<file path="src/rtl/sv_pattern_pkg.sv">
// sv_pattern_pkg: shared types and constants for the wildcard pattern generator.
// Holds the pattern-select and FSM enums, the built-in template constants and a popcount helper.
package sv_pattern_pkg;

  typedef enum logic [1:0] {
    PAT_A,
    PAT_B,
    PAT_C,
    PAT_USER
  } pat_sel_e;

  typedef enum logic [1:0] {
    IDLE,
    RUN,
    DONE
  } state_e;

  // 10??01??
  localparam logic [7:0] PAT_A_VALUE = 8'h84;
  localparam logic [7:0] PAT_A_MASK  = 8'h33;
  // 11??00??
  localparam logic [7:0] PAT_B_VALUE = 8'hC0;
  localparam logic [7:0] PAT_B_MASK  = 8'h33;
  // ?1?0?1?0
  localparam logic [7:0] PAT_C_VALUE = 8'h44;
  localparam logic [7:0] PAT_C_MASK  = 8'hAA;

  function automatic int unsigned popcount(
    input logic [31:0] v
  );
    int unsigned n;
    n = 0;
    for (int i = 0; i < 32; i++) begin
      if (v[i]) n++;
    end
    return n;
  endfunction

endpackage

</file>
<file path="src/rtl/sv_bit_deposit.sv">
// sv_bit_deposit: scatters the low bits of src into the set bits of mask, LSB first.
// Ports: src (packed source bits), mask (target positions), dep (deposited result).
module sv_bit_deposit #(
  parameter int WIDTH = 8
) (
  input  logic [WIDTH-1:0] src,
  input  logic [WIDTH-1:0] mask,
  output logic [WIDTH-1:0] dep
);

  logic [WIDTH-1:0] rem;

  // rem shifts right each time a mask bit consumes one source bit,
  // so the next source bit is always at rem[0].
  always_comb begin
    dep = '0;
    rem = src;
    for (int i = 0; i < WIDTH; i++) begin
      if (mask[i]) begin
        dep[i] = rem[0];
        rem    = rem >> 1;
      end
    end
  end

endmodule

</file>
<file path="src/rtl/sv_pattern_generator.sv">
// sv_pattern_generator: streams every byte matching a wildcard pattern in ascending order.
// Ports: clk, rst (sync, active-high), start, pat_sel, cfg_value, cfg_mask,
//        data_out/valid/ready stream, busy (sequence running), done (one-cycle end pulse).
module sv_pattern_generator
  import sv_pattern_pkg::*;
#(
  parameter int WIDTH = 8
) (
  input  logic             clk,
  input  logic             rst,
  input  logic             start,
  input  logic [1:0]       pat_sel,
  input  logic [WIDTH-1:0] cfg_value,
  input  logic [WIDTH-1:0] cfg_mask,
  output logic [WIDTH-1:0] data_out,
  output logic             valid,
  input  logic             ready,
  output logic             busy,
  output logic             done
);

  state_e state_q;
  state_e state_d;

  logic [WIDTH-1:0] value_q;
  logic [WIDTH-1:0] mask_q;
  logic [WIDTH-1:0] sel_value;
  logic [WIDTH-1:0] sel_mask;
  logic [WIDTH-1:0] dep_bits;
  logic [WIDTH-1:0] word;

  // One bit wider than data so a full 2^WIDTH sequence fits.
  logic [WIDTH:0] cnt_q;
  logic [WIDTH:0] n_q;
  logic [WIDTH:0] sel_n;

  logic xfer;
  logic last;

  always_comb begin
    sel_value = cfg_value;
    sel_mask  = cfg_mask;
    unique case (pat_sel_e'(pat_sel))
      PAT_A: begin
        sel_value = WIDTH'(PAT_A_VALUE);
        sel_mask  = WIDTH'(PAT_A_MASK);
      end
      PAT_B: begin
        sel_value = WIDTH'(PAT_B_VALUE);
        sel_mask  = WIDTH'(PAT_B_MASK);
      end
      PAT_C: begin
        sel_value = WIDTH'(PAT_C_VALUE);
        sel_mask  = WIDTH'(PAT_C_MASK);
      end
      PAT_USER: begin
        sel_value = cfg_value;
        sel_mask  = cfg_mask;
      end
      default: begin
        sel_value = cfg_value;
        sel_mask  = cfg_mask;
      end
    endcase
  end

  always_comb begin
    sel_n = (WIDTH+1)'(1) << popcount(32'(sel_mask));
  end

  sv_bit_deposit #(
    .WIDTH (WIDTH)
  ) u_deposit (
    .src  (cnt_q[WIDTH-1:0]),
    .mask (mask_q),
    .dep  (dep_bits)
  );

  // Fixed bits come from the latched value; wildcard bits enumerate k.
  assign word = (value_q & ~mask_q) | dep_bits;
  assign xfer = (state_q == RUN) && ready;
  assign last = (cnt_q == (n_q - (WIDTH+1)'(1)));

  always_ff @(posedge clk) begin
    if (rst) begin
      state_q <= IDLE;
      value_q <= '0;
      mask_q  <= '0;
      cnt_q   <= '0;
      n_q     <= '0;
    end else begin
      state_q <= state_d;
      if ((state_q == IDLE) && start) begin
        value_q <= sel_value;
        mask_q  <= sel_mask;
        n_q     <= sel_n;
        cnt_q   <= '0;
      end else if (xfer && !last) begin
        cnt_q <= cnt_q + (WIDTH+1)'(1);
      end
    end
  end

  always_comb begin
    state_d  = state_q;
    valid    = 1'b0;
    busy     = 1'b0;
    done     = 1'b0;
    data_out = '0;
    unique case (state_q)
      IDLE: begin
        if (start) state_d = RUN;
      end
      RUN: begin
        valid    = 1'b1;
        busy     = 1'b1;
        data_out = word;
        if (ready && last) state_d = DONE;
      end
      DONE: begin
        done    = 1'b1;
        state_d = IDLE;
      end
      default: begin
        state_d = IDLE;
      end
    endcase
  end

endmodule
</file>
<file path="config.mk">
export PLATFORM = ihp-sg13g2
export DESIGN_NAME = sv_pattern_generator
export DESIGN_NICKNAME = d
export VERILOG_FILES = /design/src/rtl/sv_pattern_pkg.sv /design/src/rtl/sv_bit_deposit.sv /design/src/rtl/sv_pattern_generator.sv
export SDC_FILE = /design/constraint.sdc
export NUM_CORES = 1
export LEC_CHECK = 0
export ABC_AREA = 1
export BUFFER_PORTS_ARGS = -buffer_cell sg13g2_buf_2
export CAP_MARGIN = 20
export CORE_UTILIZATION = 43
export DETAILED_ROUTE_END_ITERATION = 16
export SYNTH_ARGS = -nofsm -noshare
export SYNTH_HDL_FRONTEND = slang
export SYNTH_SLANG_ARGS = --single-unit
</file>
<file path="constraint.sdc">
create_clock -name clk -period 2 [get_ports clk]
set_input_delay 0.1 -clock clk [delete_from_list [all_inputs] [get_ports clk]]
set_output_delay 0.1 -clock clk [all_outputs]
set_load 0.005 [all_outputs]
</file>
==> metrics.md, run 1 <==
| Metric | Value |
|---|---|
| Status | `complete, no violations` |
| Count of cell types in the netlist | `24` |
| Largest net degree at the start of global routing | `9` |
| R2R depth | `13` |
| First-pass GRT wire length | `roughly 14000 um` |
| Total CTS buffers | `9` |
| Layout cell share with drive strength beyond 1 | `between 10% and 20%` |
| Worst Max-Slew Pin Slew | `slightly above 0.3 ns` |
| Critical path data required time | `1.90 ns` |
| Total GRT Usage | `around 6.4%` |
| Hold Violations, Final | `0` |
| # nets final | `470` |
| Most frequent cells in the layout | `nand2_1, o21ai_1, inv_1, tiehi, dfrbpq_1` |
| Lkg Pwr | `a little over 300 nW` |
| Die area | `around 0.019 mm^2` |
| Later-pin clock latency in the skew report | `between 0.2 and 0.25 ns` |
| Top delay family on crit path | `simple AND/OR/NAND/NOR gates` |
| Total Power | `between 1.5 and 2 mW` |
| Min-delay src | `rst` |
| Iter 0 DRT Violations | `123` |
| Worst path most repeated cell | `o21ai_1` |
| Buf+Inv Stages, Crit Path | `2` |
| Top_reg_cell synth | `dfrbpq_1` |
| # Max-Cap Violations | `0` |
| CTS tree | `done` |
| Reg-to-Reg Start | `n_q[0]` |
| Cells along the critical path | `buf_2 > nand2_1 > o21ai_1 > nand2_1 > o21ai_1 > nand2b_1 > o21ai_1 > o21ai_1 > nand2b_1 > nand3b_1 > nand3_1 > nand2_1 > a21oi_1 > nor2_1 > buf_2` |
| Mean Syn Cell Area | `around 12 um^2` |
| Final worst slack | `about 0.2 ns` |
| Power Density | `314 mW/mm^2` |
| Worst VDD drop | `roughly 2700 uV` |
| Slew Limit Fails | `0` |
| CP Class | `register to output pin` |
| Synth warn | `1` |
| Clk slew on worst S/H paths | `~0.04 ns` |
| Tapcell count | `0` |
| Area of the mapped netlist | `about 0.0046 mm^2` |
| Number of setup buffers added after CTS | `0` |
| Final GP Congestion | `0.481` |
| Final worst path period share | `between 80% and 90%` |
| FMAX | `approximately 560 MHz` |
| Final TNS setup | `0 ns` |
| Setup violators final | `0` |
| Site Rows | `26` |
| Clock Skew | `0.00533 ns` |
| Total wire length | `~8400 um` |
| Die Height | `roughly 140 um` |
| Layout fillers | `between 600 and 700` |
| Minimum clock period | `between 1.5 and 2 ns` |
| DR vias/cell | `5.34` |
| Mapped Cells | `368` |
| Via count | `between 2000 and 2500` |
| Hold path depth | `2` |
| Endpoint of the worst hold path | `state_q[1]` |
| Seq cells post-synth | `36` |
| Vias in the first global route | `between 2000 and 2500` |
| Worst EP arrival | `between 1.5 and 2 ns` |
| Initial antenna violation count | `0` |
| I/O Buffers | `32` |
| Initial cell density of the core | `between 40% and 50%` |
| Highest-delay cell along the critical path | `dfrbpq_1` |
| Sequential share of the synthesized area | `38.6%` |
| Commonest non-fill, non-tap cell in the layout | `nand2_1` |
| Area grow syn2layout | `15.6%` |
| Post-Place Worst Slack | `around 0.17 ns` |
| Unrepaired setup endpoints after global routing | `false` |
| Highest cell delay on the worst timing path | `0.22 ns` |
| Htree depth | `3` |
| Clk sinks | `36` |
| Core area | `0.0101 mm^2` |
| CTS root buf | `buf_4` |
| Clock Path Buffers | `2` |
| Die width | `approximately 140 um` |
| Ant diodes | `0` |
| WL/cell | `around 19 um` |
| Num ports | `33` |
| Worst Setup Start Kind | `register` |
| TritonRoute pass-1 iters | `4` |
| Hold crit path type | `input port to register` |
| DPL Wire Length | `approximately 7000 um` |
| DRC Markers | `0` |
| Final Core Density | `between 50% and 60%` |
| Crit end category | `output pin` |
| Grt total ovfl | `0` |
| Crit-path max FO | `8` |
| R2r endpoint | `cnt_q[5]` |
| DRT antenna net count | `0` |
| Max-fanout violation count | `0` |
| Reg2Reg Setup Slack | `between 0.3 and 0.4 ns` |
| Rel. slew slack | `88.0%` |
registers in the layout, summed over array words and instances (netlist names):
register,count
cnt_q,9
state_q,2
mask_q,8
n_q,9
value_q,8
worst max path at each step:
| stage | from | end | slack, ns | depth (start not counted) |
|---|---|---|---|---|
| global route | mask_q[0] | data_out[7] | 0.001 | 15 |
| detailed placement | pat_sel[1] | n_q[6] | 0.17 | 19 |
| CTS | mask_q[0] | data_out[7] | 0.15 | 15 |
| global placement | pat_sel[0] | n_q[2] | 0.28 | 18 |
| finish | mask_q[0] | data_out[7] | 0.21 | 15 |
| floorplan | n_q[0] | cnt_q[5] | 0.52 | 13 |
repair_timing:
action | 4_1_cts | 5_1_grt
endpoints found under the setup margin | 0 | 1
resized for setup | 0 | 2
hold buffers | 0 | 0
cells in the mapped netlist (2+ instances only):
cell	number	area share (%)
nor2_1	26	4.1
and2_1	2	0.40
mux2_1	3	1.2
nand2_2	10	2.4
xnor2_1	15	4.8
nor3_1	13	2.6
inv_1	41	4.9
nand4_1	3	0.71
nand3b_1	2	0.56
a21oi_1	22	4.4
nor2b_2	2	0.56
buf_1	8	1.3
o21ai_1	49	9.7
nand2b_1	6	1.2
nand3_1	32	6.4
and3_1	3	0.83
nand2_1	87	14
dfrbpq_1	36	39
inv_2	3	0.48
final cells by class:
type	instances	area (um^2)	area share, %
Multi-Input combinational cell	278	2480	47.0
Sequential cell	36	1770	33.4
Timing Repair Buffer	42	365	6.90
Tie cell	36	261	4.95
Inverter	45	256	4.84
Clock buffer	9	131	2.47
Clock inverter	4	21.8	0.412
through the flow:
stage | cells | area [um^2] | hold WS (ns)
after floorplan | 403 | 4820 | 0.159
after global placement | 437 | 5130 | 0.268
after detailed placement | 437 | 5130 | 0.263
after CTS | 450 | 5280 | 0.0174
after global routing | 450 | 5280 | 0.00773
final | 450 | 5280 | 0.0313
logic make-up (layout without fill, tap and decap cells):
group | Yosys count | in the layout | synth area share [%]
AOI/OAI and AO/OA | 72 | 72 | 14.3
xor gates and xnor gates | 15 | 15 | 4.77
other | 1 | 36 | 0.159
buffers and inverters | 53 | 100 | 6.87
muxes | 3 | 3 | 1.19
DFF | 36 | 36 | 38.6
and+or+nand+nor | 188 | 188 | 34.1
metal layers:
metal   track usage (%)  up-vias  wire (um)
Metal5                0        -          0
Metal4                0        0         99
Metal3             10.0       19       3700
Metal2             16.3     1031       4640
Metal1                -     1355          -
where the power goes:
part / internal (mW) / switching [mW]
sequential: 1.01 / 0.0189
clock: 0.171 / 0.171
combinational: 0.113 / 0.175
total: 1.30 / 0.365
Power figures use the tool's default switching activity.
==> run 2, diff against run 1 <==
- CORE_MARGIN: default -> 20
- RECOVER_POWER: default -> 25
==> metrics.md, run 2 (synthesized netlist as in run 1, its figures left out) <==
| Metric | Value |
|---|---|
| Area grow syn2layout | `15.5%` |
| Die area | `0.0205 mm^2` |
| Worst VDD drop | `2150 uV` |
| Site Rows | `26` |
| Hold crit path type | `input port to register` |
| Iter 0 DRT Violations | `about 100` |
| Core area | `0.0101 mm^2` |
| Critical path data required time | `~1.9 ns` |
| Final GP Congestion | `about 0.5` |
| Commonest non-fill, non-tap cell in the layout | `nand2_1` |
| # nets final | `between 400 and 500` |
| Via count | `2409` |
| WL Metal2 | `~4600 um` |
| # Max-Cap Violations | `0` |
| Grt total ovfl | `0` |
| Final TNS setup | `0 ns` |
| Total wire length | `~8600 um` |
| TritonRoute pass-1 iters | `4` |
| Lkg Pwr | `between 300 and 400 nW` |
| Final Core Density | `roughly 52%` |
| FMAX | `around 560 MHz` |
| CTS root buf | `buf_4` |
| Length of routed Metal3 wiring | `3720 um` |
| Ant diodes | `0` |
| Crit-path max FO | `8` |
| Layout cell share with drive strength beyond 1 | `a little under an eighth` |
| Slew Limit Fails | `0` |
| Total GRT Usage | `under 10%` |
| Number of setup buffers added after CTS | `0` |
| Setup violators final | `0` |
| Die width | `between 100 and 150 um` |
| Initial cell density of the core | `~45%` |
| DRC Markers | `0` |
| Layout fillers | `approximately 640` |
| Worst Max-Slew Pin Slew | `roughly 0.3 ns` |
| Htree depth | `3` |
| CP Class | `register to output pin` |
| Most frequent cells in the layout | `nand2_1, o21ai_1, inv_1, tiehi, dfrbpq_1` |
| DR vias/cell | `approximately 5.4` |
| Largest net degree at the start of global routing | `9` |
| CTS tree | `done` |
| Rel. slew slack | `between 80% and 90%` |
| Final worst slack | `approximately 0.20 ns` |
| Initial antenna violation count | `0` |
| I/O Buffers | `32` |
| Max-fanout violation count | `0` |
| Num ports | `33` |
| Hold Violations, Final | `0` |
| Clock Skew | `0.00572 ns` |
| Worst EP arrival | `around 1.7 ns` |
| Status | `complete, no violations` |
| Worst Setup Start Kind | `register` |
| DRT antenna net count | `0` |
| Final worst path period share | `~90%` |
| Vias in the first global route | `2465` |
| WL Metal4 | `225 um` |
| Crit end category | `output pin` |
| WL/cell | `~19 um` |
| Largest regs | `cnt_q: 9 flops, n_q: 9 flops` |
| Clk sinks | `36` |
| Fin cells | `450` |
| Die Height | `143 um` |
| Power Density | `314 mW/mm^2` |
| # placed instances | `437` |
| First-pass GRT wire length | `around 14000 um` |
| Unrepaired setup endpoints after global routing | `false` |
| Clock Path Buffers | `2` |
| DPL Wire Length | `7110 um` |
| Total CTS buffers | `9` |
| Minimum clock period | `roughly 1.8 ns` |
| Tapcell count | `0` |
| Later-pin clock latency in the skew report | `between 0.2 and 0.25 ns` |
| Clk slew on worst S/H paths | `~0.04 ns` |
| Post-Place Worst Slack | `about 0.19 ns` |
run 2: cell count changes in the layout (fill, tap and decap cells not counted):
cell,change
buf_1,+6
buf_4,+1
buf_2,-7
run 2: metal layers:
metal   GRT usage (%)  vias to the layer above  share of wire, %
Metal2           15.0                     1015                54
Metal1              -                     1357                 -
Metal4         0.0926                        0               2.6
Metal3           9.63                       37                43
Metal5              0                        -                 0
run 2: worst paths after layout:
kind / slack (ns) / to / cells past startpoint / start
worst min register to register: 0.29 / value_q[7] / 2 / value_q[7]
worst max-delay path: 0.20 / data_out[7] / 13 / mask_q[1]
worst max register to register: 0.33 / cnt_q[5] / 13 / n_q[0]
worst min-delay path: 0.04 / state_q[1] / 2 / rst
run 2: power breakdown:
part / internal, mW / total, mW / switching [mW]
registers: 1.01 / 1.03 / 0.0195
logic: 0.112 / 0.284 / 0.172
clock network: 0.171 / 0.341 / 0.170
total: 1.29 / 1.66 / 0.361
run 2: what timing repair did:
action	4_1_cts	5_1_grt
setup endpoints to repair	0	1
hold buffers	0	0
resized for setup	0	3
run 2: area by class of cell:
cell class / instances / area, um^2 / area share (%)
Inverter: 45 / 256 / 4.85
Tie cell: 36 / 261 / 4.95
Timing Repair Buffer: 42 / 359 / 6.81
Multi-Input combinational cell: 278 / 2480 / 47.1
Clock inverter: 4 / 21.8 / 0.413
Sequential cell: 36 / 1770 / 33.4
Clock buffer: 9 / 131 / 2.48
run 2: worst max-delay path, cell delays in order, from the launching register on:
cell	delay (ns)
dfrbpq_1	0.25
inv_1	0.09
buf_1	0.14
o21ai_1	0.15
nand2b_1	0.10
o21ai_1	0.07
o21ai_1	0.14
nand2b_1	0.11
nand3b_1	0.11
nand3_1	0.06
nand2_1	0.05
a21oi_1	0.08
nor2_1	0.04
buf_2	0.08
run 2: through the flow:
stage	total power [mW]	instance area [um^2]	hold WS (ns)
finish	1.66	5280	0.0367
global route	1.73	5280	0.0412
CTS	1.67	5280	0.0388
detailed placement	1.33	5130	0.276
global placement	1.32	5130	0.261
floorplan	1.25	4820	0.159
==> run 3, diff against run 2 <==
- BUFFER_PORTS_ARGS: -buffer_cell sg13g2_buf_2 -> -buffer_cell sg13g2_buf_4
- GPL_ROUTABILITY_DRIVEN: default -> 0
==> metrics.md, run 3 (synthesized netlist as in run 1, its figures left out) <==
| Metric | Value |
|---|---|
| Crit end category | `output pin` |
| Clock Path Buffers | `2` |
| Worst Setup Start Kind | `register` |
| Via count | `2446` |
| Clk slew on worst S/H paths | `roughly 0.04 ns` |
| Top delay family on crit path | `simple AND/OR/NAND/NOR gates` |
| Largest net degree at the start of global routing | `9` |
| Vias in the first global route | `around 2500` |
| Final worst path period share | `about nine tenths` |
| Final TNS setup | `0 ns` |
| I/O Buffers | `32` |
| Max-fanout violation count | `0` |
| Hold crit path type | `input port to register` |
| Rel. slew slack | `87.3%` |
| Num ports | `33` |
| Buf+Inv Stages, Crit Path | `2` |
| # hold bufs at CTS | `0` |
| Core area | `0.0101 mm^2` |
| CTS tree | `done` |
| Cells along the critical path | `buf_2 > nand2_1 > o21ai_1 > nand2_1 > o21ai_1 > nand2b_1 > o21ai_1 > o21ai_1 > nand2b_1 > nand3b_1 > nand3_1 > nand2_1 > a21oi_1 > nor2_1 > buf_4` |
| First-pass GRT wire length | `14000 um` |
| Clk sinks | `36` |
| Commonest non-fill, non-tap cell in the layout | `nand2_1` |
| Hold Violations, Final | `0` |
| Site Rows | `26` |
| Critical path data required time | `between 1.5 and 2 ns` |
| Worst VDD drop | `~2000 uV` |
| # Max-Cap Violations | `0` |
| Reg-to-Reg Start | `n_q[0]` |
| DRC Markers | `0` |
| Setup violators final | `0` |
| Slew Limit Fails | `0` |
| Lkg Pwr | `about 300 nW` |
| Highest-delay cell along the critical path | `dfrbpq_1` |
| Ant diodes | `0` |
| Tapcell count | `0` |
| DRT antenna net count | `0` |
| Die width | `between 100 and 150 um` |
| Min-delay src | `rst` |
| Most frequent cells in the layout | `nand2_1, o21ai_1, inv_1, buf_4` |
| FMAX | `between 500 and 600 MHz` |
| Total wire length | `~8700 um` |
| Htree depth | `3` |
| Later-pin clock latency in the skew report | `between 0.2 and 0.25 ns` |
| CP Class | `register to output pin` |
| Worst Max-Slew Pin Slew | `between 0.3 and 0.4 ns` |
| Status | `complete, no violations` |
| Initial antenna violation count | `0` |
| CTS root buf | `buf_4` |
| DPL Wire Length | `roughly 7100 um` |
| Total CTS buffers | `9` |
| Total GRT Usage | `6.17%` |
| # nets final | `472` |
| Die area | `0.0205 mm^2` |
| Die Height | `around 140 um` |
| Area grow syn2layout | `19.7%` |
| Largest regs | `cnt_q: 9 flops, n_q: 9 flops` |
| Cts repair resizes | `0` |
| Power Density | `slightly above 300 mW/mm^2` |
| Clock Skew | `0.00523 ns` |
| Number of setup buffers added after CTS | `0` |
| Total Power | `~1.7 mW` |
| DR vias/cell | `about 5.4` |
| Layout cell share with drive strength beyond 1 | `between 10% and 20%` |
| Crit-path max FO | `8` |
| Minimum clock period | `between 1.5 and 2 ns` |
| Iter 0 DRT Violations | `between 100 and 150` |
| WL/cell | `19.2 um` |
| Grt total ovfl | `0` |
| TritonRoute pass-1 iters | `4` |
| Unrepaired setup endpoints after global routing | `false` |
| Worst path most repeated cell | `o21ai_1` |
| Layout fillers | `about 620` |
| Worst EP arrival | `1.70 ns` |
| Highest cell delay on the worst timing path | `about 0.23 ns` |
| Initial cell density of the core | `45.3%` |
| Crit path from | `mask_q[0]` |
[run 3: changes by cell type in the layout (fill, tap and decap cells not counted)]
cell | before | now
dfrbpq_2 | 1 | 0
buf_2 | 26 | 1
dlygate4sd2_1 | 0 | 4
buf_4 | 10 | 37
dfrbpq_1 | 35 | 36
buf_1 | 15 | 11
[run 3: area by class of cell]
class / instances / area (um^2) / share of cell area (%)
timing repair buffer: 44 / 553 / 10.1
clock inverter: 4 / 21.8 / 0.398
inverter: 45 / 256 / 4.68
sequential: 36 / 1760 / 32.2
clock buffer: 9 / 131 / 2.39
tie: 36 / 261 / 4.78
multi-input combinational: 278 / 2480 / 45.4
[run 3: layer usage]
layer   routed length, um  vias to the layer above  track usage (%)
Metal2               4610                     1054             15.1
Metal4                145                        2                0
Metal1                  -                     1359                -
Metal3               3910                       31             10.1
Metal5                  3                        -                0
[run 3: stage by stage]
step	util (%)	instances	hold slack (ns)	area, um^2	setup WS, ns
CTS	54.2	452	0.0167	5470	0.176
global placement	52.7	439	0.257	5320	0.231
finish	54.2	452	0.0220	5470	0.205
detailed placement	52.7	439	0.259	5320	0.189
floorplan	-	403	0.159	4820	0.523
global route	54.2	452	0.00394	5470	0.00881
[run 3: path summary, 6_finish.rpt]
kind | slack (ns) | cells past startpoint | end
max | 0.20 | 15 | data_out[7]
min reg2reg | 0.30 | 2 | value_q[4]
max reg2reg | 0.28 | 13 | cnt_q[5]
min | 0.02 | 2 | state_q[1]
[run 3: worst reg2reg max path, delay by kind of cell, from the launching register on]
family | cells | stage delay, ns
AND/OR/NAND/NOR | 11 | 1.17
flip-flops | 1 | 0.20
multiplexers | 1 | 0.15
AO/OA/AOI/OAI | 1 | 0.07
[run 3: report_power, final]
part | internal (mW) | total [mW] | switching, mW
logic | 0.127 | 0.302 | 0.175
registers | 1.01 | 1.03 | 0.0186
clock network | 0.171 | 0.344 | 0.173
total | 1.31 | 1.68 | 0.367
